==> src/rtl/gray_fifo_pkg.sv <==
// ---------------------------------------------------------------------------
// gray_fifo_pkg
// Shared definitions for the dual-clock FIFO pointer controllers.
//   ADDR_W_DEFAULT : default RAM address width (depth = 2**ADDR_W)
//   wstate_e       : write-side controller states INIT / RUN / FULL
//   bin2gray       : binary to reflected Gray code, b ^ (b >> 1)
// ---------------------------------------------------------------------------
package gray_fifo_pkg;

    localparam int ADDR_W_DEFAULT = 4;

    typedef enum logic [1:0] {
        INIT = 2'd0,
        RUN  = 2'd1,
        FULL = 2'd2
    } wstate_e;

    // Works on a 32-bit container; callers zero-extend and truncate to their width.
    function automatic logic [31:0] bin2gray(input logic [31:0] b);
        return b ^ (b >> 32'd1);
    endfunction

endpackage

==> src/rtl/gray_to_binary.sv <==
// ---------------------------------------------------------------------------
// gray_to_binary
// Combinational Gray to binary decoder: each binary bit is the XOR of all
// Gray bits at or above its position (prefix XOR from the MSB).
//   W    : code width
//   gray : Gray-coded input, W bits
//   bin  : binary output, W bits
// ---------------------------------------------------------------------------
module gray_to_binary #(
    parameter int W = 5
) (
    input  logic [W-1:0] gray,
    output logic [W-1:0] bin
);

    for (genvar i = 0; i < W; i++) begin : g_bit
        assign bin[i] = ^gray[W-1:i];
    end

endmodule

==> src/rtl/gray_wptr_ctrl.sv <==
// ---------------------------------------------------------------------------
// gray_wptr_ctrl
// Write-side pointer controller for a dual-clock FIFO. Accepts push
// handshakes, steps a binary write pointer, publishes it in Gray code for the
// read domain and flags full against the synchronised Gray read pointer.
//
// Optional feature macro: GRAY_WPTR_AF_EN adds the almost_full output
// (registered, level >= AF_THRESH) and the AF_THRESH parameter.
//
// Ports:
//   clk            : single clock, rising edge
//   rst_n          : synchronous active-low reset
//   wr_valid       : producer offers a word
//   wr_ready       : controller can accept a word
//   rptr_gray_sync : Gray read pointer, already synchronised into clk
//   wr_en          : RAM write strobe (wr_valid & wr_ready, combinational)
//   waddr          : RAM write address (low bits of the binary pointer)
//   wptr_gray      : registered Gray write pointer for the read domain
//   full           : registered full flag
//   overflow_err   : sticky, set when a push is attempted while full
//   almost_full    : registered almost-full flag (GRAY_WPTR_AF_EN only)
// ---------------------------------------------------------------------------
module gray_wptr_ctrl
    import gray_fifo_pkg::*;
#(
    parameter int ADDR_W = ADDR_W_DEFAULT
`ifdef GRAY_WPTR_AF_EN
    , parameter int AF_THRESH = 12
`endif
) (
    input  logic              clk,
    input  logic              rst_n,
    input  logic              wr_valid,
    output logic              wr_ready,
    input  logic [ADDR_W:0]   rptr_gray_sync,
    output logic              wr_en,
    output logic [ADDR_W-1:0] waddr,
    output logic [ADDR_W:0]   wptr_gray,
    output logic              full,
    output logic              overflow_err
`ifdef GRAY_WPTR_AF_EN
    , output logic            almost_full
`endif
);

    localparam int PTR_W = ADDR_W + 1;
    localparam logic [PTR_W-1:0] PTR_ZERO = {PTR_W{1'b0}};
    localparam logic [PTR_W-1:0] PTR_ONE  = {{ADDR_W{1'b0}}, 1'b1};

    wstate_e          state_r;
    wstate_e          state_next_s;
    logic [PTR_W-1:0] wbin_r;
    logic [PTR_W-1:0] wptr_gray_r;
    logic             full_r;
    logic             overflow_r;
    logic [PTR_W-1:0] wbin_next_s;
    logic [PTR_W-1:0] wgray_next_s;
    logic [PTR_W-1:0] rptr_full_cmp_s;
    logic             full_cmp_s;
    logic             wr_ready_s;
    logic             wr_en_s;

    // Next-state logic: INIT always yields to RUN; RUN and FULL follow the full compare.
    always_comb begin
        state_next_s = state_r;
        case (state_r)
            INIT: state_next_s = RUN;
            RUN: begin
                if (full_cmp_s) begin
                    state_next_s = FULL;
                end else begin
                    state_next_s = RUN;
                end
            end
            FULL: begin
                if (full_cmp_s) begin
                    state_next_s = FULL;
                end else begin
                    state_next_s = RUN;
                end
            end
            default: state_next_s = INIT;
        endcase
    end

    // FSM outputs: ready only in RUN; gating with rst_n kills a push in a reset cycle.
    always_comb begin
        wr_ready_s = 1'b0;
        case (state_r)
            RUN:     wr_ready_s = rst_n;
            INIT:    wr_ready_s = 1'b0;
            FULL:    wr_ready_s = 1'b0;
            default: wr_ready_s = 1'b0;
        endcase
        wr_en_s = wr_valid & wr_ready_s;
    end

    // Pointer datapath: next pointer, its Gray form and the full compare.
    // Full means the next write pointer equals the read pointer one lap ahead;
    // in Gray code that is the read pointer with its top two bits inverted.
    always_comb begin
        if (wr_en_s) begin
            wbin_next_s = wbin_r + PTR_ONE;
        end else begin
            wbin_next_s = wbin_r;
        end
        wgray_next_s    = PTR_W'(bin2gray(32'(wbin_next_s)));
        rptr_full_cmp_s = {~rptr_gray_sync[ADDR_W:ADDR_W-1], rptr_gray_sync[ADDR_W-2:0]};
        full_cmp_s      = (wgray_next_s == rptr_full_cmp_s);
    end

    // State and pointer registers with synchronous active-low reset.
    always_ff @(posedge clk) begin
        if (!rst_n) begin
            state_r     <= INIT;
            wbin_r      <= PTR_ZERO;
            wptr_gray_r <= PTR_ZERO;
            full_r      <= 1'b0;
            overflow_r  <= 1'b0;
        end else begin
            state_r     <= state_next_s;
            wbin_r      <= wbin_next_s;
            wptr_gray_r <= wgray_next_s;
            full_r      <= full_cmp_s;
            if (wr_valid && (state_r == FULL)) begin
                overflow_r <= 1'b1;
            end else begin
                overflow_r <= overflow_r;
            end
        end
    end

`ifdef GRAY_WPTR_AF_EN
    localparam logic [PTR_W-1:0] AF_LEVEL = PTR_W'(AF_THRESH);

    logic [PTR_W-1:0] rbin_s;
    logic [PTR_W-1:0] level_s;
    logic             almost_full_r;

    gray_to_binary #(
        .W(PTR_W)
    ) u_rptr_g2b (
        .gray(rptr_gray_sync),
        .bin (rbin_s)
    );

    // Fill level after this cycle's push; unsigned subtraction wraps modulo 2**PTR_W.
    always_comb begin
        level_s = wbin_next_s - rbin_s;
    end

    // Almost-full register.
    always_ff @(posedge clk) begin
        if (!rst_n) begin
            almost_full_r <= 1'b0;
        end else begin
            almost_full_r <= (level_s >= AF_LEVEL);
        end
    end

    assign almost_full = almost_full_r;
`endif

    assign wr_ready     = wr_ready_s;
    assign wr_en        = wr_en_s;
    assign waddr        = wbin_r[ADDR_W-1:0];
    assign wptr_gray    = wptr_gray_r;
    assign full         = full_r;
    assign overflow_err = overflow_r;

endmodule

==> config.mk <==
export PLATFORM = ihp-sg13g2
export DESIGN_NAME = gray_wptr_ctrl
export DESIGN_NICKNAME = d
export VERILOG_FILES = /design/src/rtl/gray_fifo_pkg.sv /design/src/rtl/gray_to_binary.sv /design/src/rtl/gray_wptr_ctrl.sv
export SDC_FILE = /design/constraint.sdc
export NUM_CORES = 1
export LEC_CHECK = 0
export CAP_MARGIN = 25
export CORE_AREA = 20 20 83 86
export DETAILED_ROUTE_END_ITERATION = 8
export DIE_AREA = 0 0 103 106
export DONT_BUFFER_PORTS = 1
export HOLD_SLACK_MARGIN = 0.12
export PLACE_DENSITY_LB_ADDON = 0.1
export RECOVER_POWER = 25
export SLEW_MARGIN = 5
export SYNTH_ARGS = -nofsm -noshare
export SYNTH_HDL_FRONTEND = slang
export SYNTH_HIERARCHICAL = 1
export SYNTH_SLANG_ARGS = --single-unit
==> constraint.sdc <==
create_clock -name clk -period 4.1 [get_ports clk]
set_clock_uncertainty 0.15 [all_clocks]
set_input_delay 0.205 -clock clk [delete_from_list [all_inputs] [get_ports clk]]
set_output_delay 0.205 -clock clk [all_outputs]
set_load 0.005 [all_outputs]
==> ihp-sg13g2_excerpts/config.mk <==
# From ihp-sg13g2/config.mk (excerpt)
# A value set with ?= is a default, which the design's own settings replace.
export DONT_USE_CELLS += \
sg13g2_lgcp_1 \
sg13g2_sighold \
sg13g2_slgcp_1 \
sg13g2_dfrbp_2
export IO_PLACER_V ?= Metal2
export IO_PLACER_H ?= Metal3
export CORE_MARGIN ?= 17.5
export PLACE_DENSITY ?= 0.65
export MIN_ROUTING_LAYER    ?= Metal2
export MAX_ROUTING_LAYER    ?= Metal5
==> ihp-sg13g2_excerpts/tech.lef <==
# From ihp-sg13g2/lef/sg13g2_tech.lef (excerpt)
LAYER Metal1
  TYPE ROUTING ;
  DIRECTION HORIZONTAL ;
  PITCH 0.42 ;
  WIDTH 0.16 ;
END Metal1
LAYER Metal2
  TYPE ROUTING ;
  DIRECTION VERTICAL ;
  PITCH 0.48 ;
  WIDTH 0.20 ;
END Metal2
LAYER Metal3
  TYPE ROUTING ;
  DIRECTION HORIZONTAL ;
  PITCH 0.42 ;
  WIDTH 0.20 ;
END Metal3
LAYER Metal4
  TYPE ROUTING ;
  DIRECTION VERTICAL ;
  PITCH 0.48 ;
  WIDTH 0.20 ;
END Metal4
LAYER Metal5
  TYPE ROUTING ;
  DIRECTION HORIZONTAL ;
  PITCH 0.42 ;
  WIDTH 0.20 ;
END Metal5
# From ihp-sg13g2/lef/sg13g2_stdcell.lef (excerpt)
SITE CoreSite
  CLASS CORE ;
  SIZE 0.48 BY 3.78 ;
END CoreSite
==> ihp-sg13g2_excerpts/setRC.tcl <==
# From ihp-sg13g2/setRC.tcl (excerpt)
# kohm/um and pF/um, for estimates until the routed wires are extracted.
set_layer_rc -layer Metal2 -resistance 2.53519E-03 -capacitance 1.69121E-04
set_layer_rc -layer Metal3 -resistance 1.54329E-03 -capacitance 1.82832E-04
set_layer_rc -layer Metal4 -resistance 6.31424E-04 -capacitance 1.66454E-04
set_layer_rc -layer Metal5 -resistance 6.84051E-04 -capacitance 8.57431E-05
set_wire_rc -signal -resistance 2.07259E-03 -capacitance 1.73072E-04
set_wire_rc -clock -resistance 2.48603E-03 -capacitance 1.44812E-04
==> ihp-sg13g2_excerpts/cells.lib <==
/* Parts of the Liberty data used for synthesis and timing (excerpt, values as in the source).
   Cells: for some kinds of gate, the type with the most total area after synthesis (run 1). It also
   covers part of the worst setup path after layout (run 1). Delay tables are given for some arcs of
   that path. The other tables are samples, cut to their first index points. Everything else is left
   out. */
/* ihp-sg13g2/lib/sg13g2_stdcell_typ_1p20V_25C.lib */
library (sg13g2_stdcell_typ_1p20V_25C) {
  delay_model : table_lookup;
  capacitive_load_unit (1,pf);
  leakage_power_unit : "1pW";
  time_unit : "1ns";
  voltage_unit : "1V";
  nom_temperature : 25;
  nom_voltage : 1.2;
  operating_conditions (sg13g2_stdcell_typ_1p20V_25C) {
    process : 1;
    temperature : 25;
    voltage : 1.2;
  }
  power_lut_template (POWER_7x7ds1) {
    variable_1 : input_transition_time;
    variable_2 : total_output_net_capacitance;
  }
  lu_table_template (TIMING_DELAY_7x7ds1) {
    variable_1 : input_net_transition;
    variable_2 : total_output_net_capacitance;
  }
  power_lut_template (passive_POWER_7x1ds1) {
    variable_1 : input_transition_time;
  }
  cell (sg13g2_dfrbpq_1) {
    area : 48.9888;
    cell_leakage_power : 510.516;
    pin (Q) {
      direction : "output";
      function : "IQ";
      max_capacitance : 0.3;
      timing () {
        related_pin : "CLK";
        timing_sense : non_unate;
        timing_type : rising_edge;
        cell_rise (TIMING_DELAY_7x7ds1) {
          index_1 ("0.0186, 0.0966, 0.174, 0.3294, 0.6408, 1.263, 2.5074");
          index_2 ("0.001, 0.0234, 0.039, 0.0648, 0.108, 0.18, 0.3");
          values ( \
            "0.156312, 0.221556, 0.264872, 0.336742, 0.456284, 0.655461, 0.98727", \
            "0.193883, 0.259702, 0.303134, 0.374646, 0.494267, 0.693571, 1.02603", \
            "0.219552, 0.28525, 0.328671, 0.400172, 0.519756, 0.718981, 1.05283", \
            "0.258003, 0.323679, 0.367198, 0.438686, 0.558207, 0.75734, 1.0894", \
            "0.313349, 0.378983, 0.422406, 0.494019, 0.613563, 0.812697, 1.14462", \
            "0.389671, 0.455303, 0.498808, 0.570266, 0.689911, 0.889149, 1.22102", \
            "0.492522, 0.55849, 0.601935, 0.673454, 0.793027, 0.992345, 1.32417" \
          );
        }
      }
    }
    pin (CLK) {
      direction : "input";
      capacitance : 0.00276968;
      internal_power () {
        rise_power (passive_POWER_7x1ds1) {
          index_1 ("0.0186, 0.0966, 0.174");
          values ( \
            "0.0110468, 0.0106605, 0.0106869" \
          );
        }
      }
    }
    pin (D) {
      direction : "input";
      capacitance : 0.00141962;
    }
    pin (RESET_B) {
      direction : "input";
      capacitance : 0.00508666;
    }
    ff (IQ,IQN) {
      clear : "RESET_B'";
      clocked_on : "CLK";
      next_state : "D";
    }
  }
  cell (sg13g2_nor2_1) {
    area : 7.2576;
    cell_leakage_power : 82.9235;
    pin (Y) {
      direction : "output";
      function : "!(A+B)";
      max_capacitance : 0.3;
    }
    pin (A) {
      direction : "input";
      capacitance : 0.00304068;
    }
    pin (B) {
      direction : "input";
      capacitance : 0.00291906;
    }
  }
  cell (sg13g2_o21ai_1) {
    area : 9.072;
    pin (Y) {
      direction : "output";
      function : "!((A1+A2)*B1)";
      max_capacitance : 0.3;
      timing () {
        related_pin : "A1";
        timing_sense : negative_unate;
        timing_type : combinational;
        cell_rise (TIMING_DELAY_7x7ds1) {
          index_1 ("0.0186, 0.0966, 0.174, 0.3294, 0.6408, 1.263, 2.5074");
          index_2 ("0.001, 0.0234, 0.039, 0.0648, 0.108, 0.18, 0.3");
          values ( \
            "0.0668415, 0.223627, 0.330984, 0.508018, 0.804765, 1.29807, 2.12143", \
            "0.0953483, 0.256032, 0.363672, 0.540956, 0.837477, 1.33134, 2.15476", \
            "0.113884, 0.283765, 0.391799, 0.569293, 0.86581, 1.36012, 2.18272", \
            "0.14018, 0.334521, 0.447091, 0.626565, 0.923634, 1.41808, 2.24234", \
            "0.177062, 0.419033, 0.545726, 0.737104, 1.04045, 1.5361, 2.35958", \
            "0.230108, 0.545586, 0.69841, 0.92049, 1.25197, 1.76604, 2.59242", \
            "0.311662, 0.729801, 0.929623, 1.20332, 1.59581, 2.17108, 3.04503" \
          );
        }
      }
    }
    pin (A1) {
      direction : "input";
      capacitance : 0.00337155;
    }
    pin (A2) {
      direction : "input";
      capacitance : 0.0033406;
    }
    pin (B1) {
      direction : "input";
      capacitance : 0.00320963;
    }
  }
  cell (sg13g2_xnor2_1) {
    area : 14.5152;
    cell_leakage_power : 194.767;
    pin (Y) {
      direction : "output";
      function : "!(A^B)";
      max_capacitance : 0.3;
      internal_power () {
        related_pin : "B";
        rise_power (POWER_7x7ds1) {
          index_1 ("0.0186, 0.0966, 0.174");
          index_2 ("0.001, 0.0234");
          values ( \
            "0.00795466, 0.0079216", \
            "0.00761747, 0.00777512", \
            "0.00762305, 0.00778906" \
          );
        }
      }
    }
    pin (A) {
      direction : "input";
      capacitance : 0.00562179;
    }
    pin (B) {
      direction : "input";
      capacitance : 0.00508831;
    }
  }
}
After elaboration in Yosys (flattened, before gate mapping)

Index checks and enable logic that the tools add are counted.

Input port bits: 8
Word-level logic and storage cells: 19
Output and inout bits: 13
Register bits after elaboration: 14

Reductions and logical operators: 3
Bitwise gates (word level): 3
Add/subtract/negate cells: 1
Eq/ne operators: 3
Multiplexer cells: 4

Operator list:

| cell                                                             | number |
|---|---|
| 5-bit by 1-bit adder with 5-bit output (second input constant)   | 1 |
| 5-bit == test                                                    | 1 |
| 5-bit two-way mux                                                | 1 |
| 5-bit by 4-bit XOR with 5-bit output                             | 1 |
| 2-bit one-hot mux with 2 select lines                            | 1 |
| 2-bit by 1-bit == test with 1-bit output (second input constant) | 1 |
| 2-bit == test (second input constant)                            | 1 |
| 2-bit zero test                                                  | 1 |
| 2-bit two-way mux                                                | 1 |
| 2-bit NOT                                                        | 1 |
| 2-bit OR reduction                                               | 1 |
| 1-bit bitwise AND                                                | 1 |
| 1-bit logical AND                                                | 1 |
| 1-bit two-way mux                                                | 1 |

Logic depth before layout (Yosys ltp)

Gate-level depths: netlist (run 1).

Word-level depth: 8
Gate-level depth with buffers: 7
Mapped depth without buffers: 6

Worst setup path before layout (run 1)

No wires, ideal clock.

Path kind: register -> register
Start point: register wbin_r[2]
End point: register state_r[0]
Setup slack: 2,815 ps
Setup time: 138 ps
Data required time: 3,812 ps
Cell stages (with the launch flop): 8
Clock period less this slack: 1,285 ps
Buffers on the path: 1
Data arrival time: 997 ps
Cell sequence: dfrbpq_1 buf_8 nand4_1 o21ai_1 xnor2_1 xor2_1 nor3_2 a221oi_1

Cells in the longest elaborated chain, start to end: 6

RTL lines:

| item                                    | RTL line                                   | text |
|---|---|---|
| start: declaration                      | gray_wptr_ctrl.sv:52                       | `logic [PTR_W-1:0] wbin_r;` |
| start signal: assignment                | gray_wptr_ctrl.sv:122                      | `wbin_r <= wbin_next_s;` |
| 5-bit by 1-bit adder with 5-bit output  | gray_wptr_ctrl.sv:103                      | `wbin_next_s = wbin_r + PTR_ONE;` |
| 5-bit two-way mux *                     | gray_wptr_ctrl.sv:102                      | `if (wr_en_s) begin` |
| 5-bit by 4-bit XOR with 5-bit output *  | gray_fifo_pkg.sv:20                        | `return b ^ (b >> 32'd1);` |
| 5-bit == test *                         | gray_wptr_ctrl.sv:109                      | `full_cmp_s = (wgray_next_s == rptr_full_cmp_s);` |
| 2-bit two-way mux *                     | gray_wptr_ctrl.sv:69, gray_wptr_ctrl.sv:76 |  |
| 2-bit one-hot mux with 2 select lines * | gray_wptr_ctrl.sv:66                       | `case (state_r)` |
| end signal: assignment                  | gray_wptr_ctrl.sv:121                      | `state_r <= state_next_s;` |
| end: declaration                        | gray_wptr_ctrl.sv:50                       | `wstate_e state_r;` |

Mark *: on every way between the ends. The rest lies on a longest branch, timed or not.
A chain may end at the register's enable or synchronous reset.

Worst setup path after layout (run 1)

Start point: register state_r[0]
End point: register state_r[1]

Cells in the longest elaborated chain, start to end: 8
Elaborated cells between the ends (all ways): 11
Those cells by class: eq/ne (3); mux (4); bitwise (2); reduce/logical (2)

RTL lines:

| item                                     | RTL line                                   | text |
|---|---|---|
| 2-bit by 1-bit == test with 1-bit output | gray_wptr_ctrl.sv:66, gray_wptr_ctrl.sv:89 |  |
| 1-bit two-way mux                        | gray_wptr_ctrl.sv:89                       | `case (state_r)` |
| 1-bit bitwise AND                        | gray_wptr_ctrl.sv:95                       | `wr_en_s = wr_valid & wr_ready_s;` |
| 5-bit two-way mux                        | gray_wptr_ctrl.sv:102                      |  |
| 5-bit by 4-bit XOR with 5-bit output     | gray_fifo_pkg.sv:20                        |  |
| 5-bit == test                            | gray_wptr_ctrl.sv:109                      |  |
| 2-bit two-way mux                        | gray_wptr_ctrl.sv:69, gray_wptr_ctrl.sv:76 |  |
| 2-bit one-hot mux with 2 select lines *  | gray_wptr_ctrl.sv:66                       |  |

Marked as above.

Cells and area after synthesis (run 1), for the excerpt's cell types

Cells by type:

| library cell                  | number | total area (µm²) |
|---|---|---|
| dfrbpq_1                      | 13     | 636.9 |
| xnor2_1                       | 9      | 130.6 |
| nor2_1                        | 15     | 108.9 |
| o21ai_1                       | 3      | 27.2 |
| types not in the excerpt (24) | 54     | 573.3 |
| all cells                     | 94     | 1,476.8 |

Cell delays on the worst setup path of the routed design (run 1)

Extracted parasitics: loads include the wires, and delays are computed at the effective capacitance, not at the whole load.

Path kind: register -> register
Launch clock arrival: 0.1803 ns

Arcs:

| library cell | pins     | edge in and out | wire delay to the input (ns) | input slew (ns) | output load (pF) | cell delay (ns) | output arrival (ns) |
|---|---|---|---|---|---|---|---|
| dfrbpq_1     | CLK to Q | rise to rise    | 0.0000                       | 0.0810          | 0.0182           | 0.2367          | 0.4170 |
| nand3b_1     | C to Y   | rise to fall    | 0.0001                       | 0.0816          | 0.0295           | 0.2571          | 0.6741 |
| o21ai_1      | A1 to Y  | fall to rise    | 0.0004                       | 0.2603          | 0.0117           | 0.2158          | 0.8903 |
| mux2_1       | S to X   | rise to fall    | 0.0000                       | 0.1654          | 0.0033           | 0.1976          | 1.0880 |
| and3_1       | C to X   | fall to fall    | 0.0000                       | 0.0367          | 0.0098           | 0.1012          | 1.1892 |
| nor3_2       | C to Y   | fall to rise    | 0.0001                       | 0.0414          | 0.0116           | 0.1014          | 1.2906 |
| and3_1       | B to X   | rise to rise    | 0.0001                       | 0.1097          | 0.0028           | 0.1399          | 1.4306 |

Data arrival time: 1.4307 ns
Data required time: 4.0120 ns
Setup slack: 2.5814 ns

==> flow_summary.toml, run 1 <==
[place]
place.port_buffers = 0
hpwl_mm = 2.042
gp_congestion = 0.5085
placedCellCount = 105
place_area_um2 = 1533

[synth]
synthMuxAreaShare = 0.02457
ys_warn_count = 3
synth_simple_gate_area_share = 0.2764
ys_seq_area_frac = 0.4312
synth-xor-area-share = 0.1278
synth_top_area_frac = 0.4312
syn_inst = 94
synth_compound_area_frac = 0.07858
synth.distinct_cells = 28
yosys.area.top_type = "dfrbpq_1"
yosys_register_bits = 13
netlist_area_um2 = 1477
synth_comb_area_leader = "simple AND/OR/NAND/NOR gates"
synth_area_leaders = "dfrbpq_1 43%, xnor2_1 8.8%, nor2_1 7.4%"
syn_avg_cell_area_um2 = 15.71

[floorplanning]
row_count = 16
start_util = 0.3913
io_pins = 21
taps = 0
die-area_um2 = 10920
dieWidth_um = 103
core_um2 = 3774
die_h_um = 106

[finish]
nFillCells = 242
seqCellArea_um2 = 636.9
multi_input_area_um2 = 749.3
syn_to_final_growth_pct = 9.337
final_cell_area_um2 = 1615
nets = 121
final_cell_mix = "15 x nor2_1, 13 x dfrbpq_1, 13 x tiehi"
drive_gt1_frac = 0.03571
final_cells = 112
final_common_cell = "nor2_1"
antenna_cells = 0

[detailed_routing]
drc = 0
drt_iter0_drc = 12
vias = 622
viasPerCell = 5.554
wl_metal2_mm = 1.234
dr_wl_metal4_um = 42
wl_mm = 2.555
drtPass1Iterations = 4
routed-wl-metal3_mm = 1.279
topRoutingLayerUsed = "Metal4"
wl_per_cell_um = 22.81
ant_nets = 0

[global_routing]
antenna_found_initial = 0
grt_pass1_wl_mm = 4.190
first_global_vias = 667
grt_overflow = 0
grt_max_degree = 9
grt_use_total = 0.03574

[sta]
fin_crit_sh = 0.3704
fin_crit_ns = 1.519
slew_headroom = 0.8962
tns_ns = 0
setup_viol_count_final = 0
drv_fanout = 0
drv_slew = 0
fmax_mhz = 658.5
tightest_slew_ns = 0.2603
hold_viol_final = 0
rsz0062_at_grt = "false"

[clocking]
clock_sinks = 13
cts_buffer_depth = 2
cts_tree = "built"
clk_latency_ns = 0.18
htree_levels = 1
cts_root_buffer = "buf_2"
path_clk_slew_ns = 0.08
cts_buffers = 3

[worst_setup_path]
crit_type = "reg2reg"
worst_ep_arrival_time_ns = 1.43
required_ns = 4.01
end_kind = "register"
cp_max_fo = 7
startpoint_type = "register"

[power]
p_comb_frac = 0.075
swShare = 0.1625
p_per_area_nw_per_um2 = 144.2
clockPowerShare = 0.183
power_frac_seq = 0.743
switching_power_mw = 0.03783
ir_drop_mv = 0.7626
leakage_nw = 139.0
p_int_mw = 0.1948

[min_path]
hp-class = "in2reg"

[flow_run]
maxCapViolCount = 0

[outcome]
status = "finished, final reports clean"
-- synth_stat cells, drive strengths merged --
| library cell | instances |
|---|---|
| nand2 | 3 |
| nand3 | 4 |
| inv | 7 |
| nand2b | 1 |
| a22oi | 2 |
| a221oi | 1 |
| dfrbpq | 13 |
| nor2b | 3 |
| nand4 | 2 |
| xnor2 | 9 |
| and3 | 5 |
| nand3b | 2 |
| nor2 | 15 |
| a21o | 2 |
| tiehi | 1 |
| or2 | 1 |
| or3 | 1 |
| nor3 | 4 |
| nor4 | 1 |
| and2 | 2 |
| xor2 | 4 |
| buf | 3 |
| o21ai | 3 |
| mux2 | 2 |
| a21oi | 3 |
-- routing by layer --
metal   track usage  vias up
Metal3      0.05925       10
Metal2      0.08782      264
Metal5            0        -
Metal4            0        0
Metal1            -      348
-- per-stage QoR --
step,utilization,hold WS [ns],total power [mW],worst slack (ns)
CTS,0.4279,0.1252,0.2349,2.562
global route,0.4279,0.1300,0.2405,2.462
detailed placement,0.4063,0.1485,0.1920,2.603
global placement,0.4063,0.1503,0.1919,2.613
floorplan,-,0.1193,0.1894,2.815
finish,0.4279,0.1263,0.2328,2.581
-- worst max-delay path, stage by stage, from the launching register on --
cell      delay (ns)
dfrbpq_1        0.24
nand3b_1        0.26
o21ai_1         0.22
mux2_1          0.20
and3_1          0.10
nor3_2          0.10
and3_1          0.14
-- flip-flops by register name, indices dropped and copies added (netlist names) --
register,cells
state_r,2
overflow_err,1
wbin_r,5
wptr_gray,4
full,1
-- power by group through the flow --
stage	registers (mW)	logic [mW]	clock network (mW)
final	0.173	0.0174	0.0426
after global placement	0.177	0.0152	0
after CTS	0.173	0.0175	0.0448
after floorplan	0.177	0.0125	0
after global routing	0.172	0.0197	0.0484
after detailed placement	0.177	0.0152	0
-- cell type report --
class,instances,share of cell area
repair buffers,5,0.03933
inverters,7,0.02360
clock buffers,3,0.01685
tie cells,13,0.05843
clock inverters,1,0.003371
multi-input cells,70,0.4640
flip-flops and latches,13,0.3944
-- kinds of logic (layout without fill, tap and decap cells) --
| logic type | Yosys count | after routing |
|---|---|---|
| muxes | 2 | 2 |
| xor gates and xnor gates | 13 | 13 |
| DFF | 13 | 13 |
| buffers and inverters | 10 | 16 |
| and+or+nand+nor | 44 | 44 |
| other | 1 | 13 |
| AOI/OAI and AO/OA | 11 | 11 |
-- worst paths after layout --
path / start / slack (ns) / cells after the start / endpoint
max: state_r[0]$_SDFF_PN0_ / 2.58 / 6 / state_r[1]$_SDFF_PN0_
min: wr_valid / 0.13 / 4 / wbin_r[0]$_SDFF_PN0_
max reg2reg: state_r[0]$_SDFF_PN0_ / 2.58 / 6 / state_r[1]$_SDFF_PN0_
min reg2reg: overflow_err$_SDFFE_PN0P_ / 0.16 / 2 / overflow_err$_SDFFE_PN0P_
-- what timing repair did --
action | 4_1_cts | 5_1_grt
hold buffers | 3 | 0
setup buffers | 0 | 0
resized for setup | 0 | 0
endpoints found under the setup margin | 0 | 0
hold endpoints to repair | 10 | 0
Note: power is estimated with default switching activity, not from simulation.
==> run 2: changes to the inputs <==
--- a/config.mk
+++ b/config.mk
@@ -5,6 +5,7 @@
 export SDC_FILE = /design/constraint.sdc
 export NUM_CORES = 1
 export LEC_CHECK = 0
+export ABC_AREA = 1
 export CAP_MARGIN = 25
 export CORE_AREA = 20 20 83 86
 export DETAILED_ROUTE_END_ITERATION = 8
==> constraint.sdc (replaced) <==
create_clock -name clk -period 1.54 [get_ports clk]
set_clock_uncertainty 0.15 [all_clocks]
set_input_delay 0.077 -clock clk [delete_from_list [all_inputs] [get_ports clk]]
set_output_delay 0.077 -clock clk [all_outputs]
set_load 0.005 [all_outputs]
==> flow_summary.toml, run 2 <==
[outcome]
status = "finished, final reports clean"

[worst_setup_path]
required_ns = 1.45
end_kind = "register"
worst_ep_arrival_time_ns = 1.41
reg2reg_depth = 12
crit_type = "reg2reg"
cp_max_fo = 4
worstSetupStartpoint = "state_r[0]$_SDFF_PN0_"
cp-endpoint = "wptr_gray[2]$_SDFF_PN0_"
r2r-start = "state_r[0]$_SDFF_PN0_"
startpoint_type = "register"
reg2reg_to = "wptr_gray[2]$_SDFF_PN0_"
reg2reg_slack_ns = 0.04

[clocking]
cts_buffer_depth = 2
clock_sinks = 13
path_clk_slew_ns = 0.08
cts_tree = "built"
cts_buffers = 3
htree_levels = 1
cts_root_buffer = "buf_2"
clk_latency_ns = 0.18

[synth]
synth_top_area_frac = 0.5080
synth_ff_type = "dfrbpq_1"
ys_seq_area_frac = 0.5080
syn_avg_cell_area_um2 = 14.25
yosys.area.top_type = "dfrbpq_1"
synth.distinct_cells = 17
synth_area_leaders = "dfrbpq_1 51%, nand2_1 13%, nand3_1 7.2%"
ys_warn_count = 3
yosysMostFrequentCell = "nand2_1"
synth_common_cells = "23 x nand2_1, 14 x inv_1, 13 x dfrbpq_1, 10 x nand3_1, 7 x nor2_1"
netlist_area_um2 = 1254
yosys_register_bits = 13
syn_inst = 88

[finish]
final_cell_mix = "20 x nand2_1, 15 x inv_1, 13 x tiehi, 13 x dlygate4sd3_1, 12 x buf_1"
final_common_cell = "nand2_1"
antenna_cells = 0
drive_gt1_frac = 0.08527
final_util = 0.4481
syn_to_final_growth_pct = 34.88
nets = 138
regMostFlops = "wbin_r"
largest_reg_flops = 5

[sta]
rsz0062_at_grt = "true"
fin_crit_ns = 1.501
drv_fanout = 0
hold_viol_final = 0
drv_slew = 0
setup_viol_count_final = 0
slew_headroom = 0.9288
holdWs_ns = 0.1184
fin_crit_sh = 0.9744
fmax_mhz = 666.4
tightest_slew_ns = 0.1786

[floorplanning]
dieWidth_um = 103
row_count = 16
taps = 0
die-area_um2 = 10920
die_h_um = 106
start_util = 0.3322
io_pins = 21
core_um2 = 3774

[detailed_routing]
vias = 624
ant_nets = 0
wl_mm = 2.544
viasPerCell = 4.837
drt_iter0_drc = 45
wl_per_cell_um = 19.72
drtPass1Iterations = 4
drc = 0

[power]
ir_drop_mv = 1.048
p_per_area_nw_per_um2 = 365.9
leakage_nw = 135.8

[flow_run]
maxCapViolCount = 0

[global_routing]
grt_use_total = 0.03497
grt_pass1_wl_mm = 4.111
grt_overflow = 0
grt_max_degree = 8
first_global_vias = 637
antenna_found_initial = 0

[place]
hpwl_mm = 1.880
gp_congestion = 0.4842
place.port_buffers = 0

[min_path]
hp-class = "in2reg"
[run 2: cell types whose count changed after synthesis, sizes merged, moves of 6 or more]
cell	delta
inv	+7
nand2	+21
nand3	+6
nor2	-8
xnor2	-8
[run 2: layer usage]
layer | vias up | wire length (um) | track usage
Metal4 | 0 | 21 | 0
Metal5 | - | 0 | 0
Metal2 | 258 | 1516 | 0.09793
Metal3 | 6 | 1006 | 0.04937
Metal1 | 360 | - | -
[run 2: area by class of cell]
type	instances	area (um^2)
Fill cell	243	2083
Sequential cell	13	640.5
Timing Repair Buffer	25	299.4
Tie cell	13	94.35
Clock inverter	1	5.443
Multi-Input combinational cell	60	547.9
Clock buffer	3	27.22
Inverter	14	76.20
[run 2: how the worst min path moves through the flow]
| stage | end | slack (ns) | cells past startpoint | from |
|---|---|---|---|---|
| floorplan | wbin_r[1]$_SDFF_PN0_ | 0.03 | 1 | rst_n |
| global placement | wbin_r[2]$_SDFF_PN0_ | 0.03 | 1 | rst_n |
| detailed placement | wbin_r[3]$_SDFF_PN0_ | 0.03 | 1 | rst_n |
| CTS | wptr_gray[1]$_SDFF_PN0_ | 0.13 | 6 | rst_n |
| global route | wptr_gray[1]$_SDFF_PN0_ | 0.14 | 6 | rst_n |
| finish | wptr_gray[1]$_SDFF_PN0_ | 0.12 | 6 | rst_n |
[run 2: cell families (layout without fill, tap and decap cells)]
kind of cell / after synthesis / in the layout / share of synthesized area
xor gates and xnor gates: 2 / 2 / 0.02315
DFF: 13 / 13 / 0.5080
other: 1 / 13 / 0.005789
buffers and inverters: 14 / 43 / 0.06078
and+or+nand+nor: 54 / 54 / 0.3734
AOI/OAI and AO/OA: 4 / 4 / 0.02894
[run 2: timing repair]
| action | in CTS | in global routing |
|---|---|---|
| gates resized for setup | 0 | 6 |
| setup buffers | 0 | 9 |
| endpoints found under the hold margin | 13 | 0 |
| endpoints found under the setup margin | 0 | 4 |
| hold buffers | 13 | 0 |
[run 2: where the power goes]
part	switching (mW)	total [mW]	internal, mW
Sequential	0.00364	0.462	0.458
Clock	0.0709	0.112	0.0413
Combinational	0.0214	0.0450	0.0235
[run 2: critical path: stages, from the launching register on]
cell,delay [ns]
dfrbpq_2,0.22
nand2_2,0.06
nor3_2,0.15
nand3_1,0.20
nand3_1,0.10
nand2_1,0.07
buf_1,0.08
buf_1,0.06
buf_1,0.07
buf_1,0.06
buf_1,0.06
buf_1,0.06
nor2_1,0.05
[run 2: through the flow]
step | setup slack, ns | cells | TNS (ns) | area (um^2) | total power, mW
2_1_floorplan | 0.2301 | 100 | 0 | 1341 | 0.4926
3_3_place_gp | 0.06404 | 103 | 0 | 1363 | 0.4995
3_5_place_dp | 0.04931 | 103 | 0 | 1363 | 0.4998
4_1_cts | 0.02994 | 120 | 0 | 1608 | 0.6229
5_1_grt | -0.06971 | 129 | -0.2248 | 1691 | 0.6457
6_report | 0.03948 | 129 | 0 | 1691 | 0.6188
==> run 3: changes to the inputs <==
--- a/config.mk
+++ b/config.mk
@@ -7,6 +7,8 @@
 export LEC_CHECK = 0
 export ABC_AREA = 1
 export CAP_MARGIN = 25
+export CELL_PAD_IN_SITES_DETAIL_PLACEMENT = 1
+export CELL_PAD_IN_SITES_GLOBAL_PLACEMENT = 1
 export CORE_AREA = 20 20 83 86
 export DETAILED_ROUTE_END_ITERATION = 8
 export DIE_AREA = 0 0 103 106
==> flow_summary.toml, run 3 (synthesis gave the netlist of run 2 again) <==
[outcome]
status = "finished, final reports clean"

[detailed_routing]
routed-wl-metal3_mm = 1.313
vias = 638
ant_nets = 0
dr_wl_metal4_um = 16
wl_mm = 2.756
viasPerCell = 4.833
wl_metal2_mm = 1.427
drtPass1Iterations = 4
wl_per_cell_um = 20.88
drc = 0
drt_iter0_drc = 36

[global_routing]
grt_pass1_wl_mm = 4.168
grt_overflow = 0
grt_use_total = 0.03526
first_global_vias = 693
grt_max_degree = 8
antenna_found_initial = 0

[floorplanning]
row_count = 16
die-area_um2 = 10920
io_pins = 21
start_util = 0.3322
taps = 0
die_h_um = 106
dieWidth_um = 103
core_um2 = 3774

[finish]
nets = 141
antenna_cells = 0
largest_reg_flops = 5
drive_gt1_frac = 0.1591
syn_to_final_growth_pct = 41.10
final_cell_mix = "15 x inv_1, 15 x dlygate4sd3_1, 14 x nand2_1"
regMostFlops = "wbin_r"

[worst_setup_path]
r2r-start = "state_r[0]$_SDFF_PN0_"
worst_ep_arrival_time_ns = 1.44
crit_family = "simple AND/OR/NAND/NOR gates"
startpoint_type = "register"
reg2reg_to = "wbin_r[3]$_SDFF_PN0_"
slowest_stage = "dlygate4sd3_1"
cp_max_fo = 4
required_ns = 1.46
reg2reg_slack_ns = 0.02
cpPeakStageDelay_ns = 0.36
crit_type = "reg2reg"
reg2reg_depth = 7
end_kind = "register"
worstSetupStartpoint = "state_r[0]$_SDFF_PN0_"
path_buf_inv = 2
cp_cell_sequence = "nand2_2, nor3_2, nand4_1, buf_2, nand2_1, and3_1, dlygate4sd3_1"

[power]
leakage_nw = 121.7
ir_drop_mv = 2.538
power_mw = 0.6288
p_per_area_nw_per_um2 = 355.4

[sta]
setup_viol_count_final = 0
rsz0062_at_grt = "true"
fin_crit_sh = 0.9877
drv_fanout = 0
fin_crit_ns = 1.521
hold_viol_final = 0
holdWs_ns = 0.1447
setup_slack_ns = 0.01902
fmax_mhz = 657.5
drv_slew = 0
slew_headroom = 0.9300
tightest_slew_ns = 0.1755

[min_path]
hp-start = "rst_n"
whs_endpoint = "wr_ready"
hold_depth = 3
hp-class = "in2out"

[clocking]
cts_buffers = 3
clock_sinks = 13
path_clk_slew_ns = 0.08
cts_root_buffer = "buf_2"
htree_levels = 1
cts_buffer_depth = 2
clk_latency_ns = 0.18
cts_tree = "built"

[flow_run]
maxCapViolCount = 0

[place]
hpwl_mm = 1.909
gp_congestion = 0.4906
place.port_buffers = 0
pre_cts_slack_ns = 0.04076
## run 3: worst max-delay path by stage
stage | end | slack [ns] | cells after the start
6_report | wbin_r[3]$_SDFF_PN0_ | 0.02 | 7
5_1_grt | state_r[1]$_SDFF_PN0_ | -0.1 | 11
4_1_cts | state_r[0]$_SDFF_PN0_ | 0.02 | 11
3_5_place_dp | state_r[0]$_SDFF_PN0_ | 0.04 | 11
3_3_place_gp | state_r[1]$_SDFF_PN0_ | 0.07 | 10
2_1_floorplan | state_r[0]$_SDFF_PN0_ | 0.23 | 11
## run 3: final cells by class
cell class / instances / area (um^2)
Fill cell: 280 / 2005
Tie cell: 13 / 94.35
Timing Repair Buffer: 28 / 348.4
Clock inverter: 1 / 5.443
Inverter: 14 / 76.20
Multi-Input combinational cell: 60 / 577.0
Sequential cell: 13 / 640.5
Clock buffer: 3 / 27.22
## run 3: worst min-delay path, stage by stage
cell	delay (ns)
nand2_2	0.04
nor2_2	0.03
buf_1	0.07
## run 3: timing repair
action,4_1_cts,5_1_grt
gates resized for setup,0,14
hold buffers,15,0
hold endpoints to repair,13,0
setup buffers,0,10
setup endpoints to repair,0,7
## run 3: report_power, final
part | total (mW) | internal [mW] | switching (mW)
clock network | 0.112 | 0.0413 | 0.0710
registers | 0.462 | 0.458 | 0.00337
logic | 0.0549 | 0.0293 | 0.0256
## run 3: layer usage
| metal | vias to the layer above | share of wire | global-route usage |
|---|---|---|---|
| Metal1 | 367 | - | - |
| Metal2 | 267 | 0.52 | 0.08230 |
| Metal3 | 4 | 0.48 | 0.06155 |
| Metal4 | 0 | 0.0058 | 0 |
| Metal5 | - | 0 | 0 |
## run 3: per-stage QoR
step | util | TNS, ns | instances | cell area, um^2
floorplan | - | 0 | 100 | 1341
global placement | 0.3611 | 0 | 103 | 1363
detailed placement | 0.3611 | 0 | 103 | 1363
CTS | 0.4346 | 0 | 122 | 1640
global route | 0.4688 | -0.3894 | 132 | 1769
finish | 0.4688 | 0 | 132 | 1769
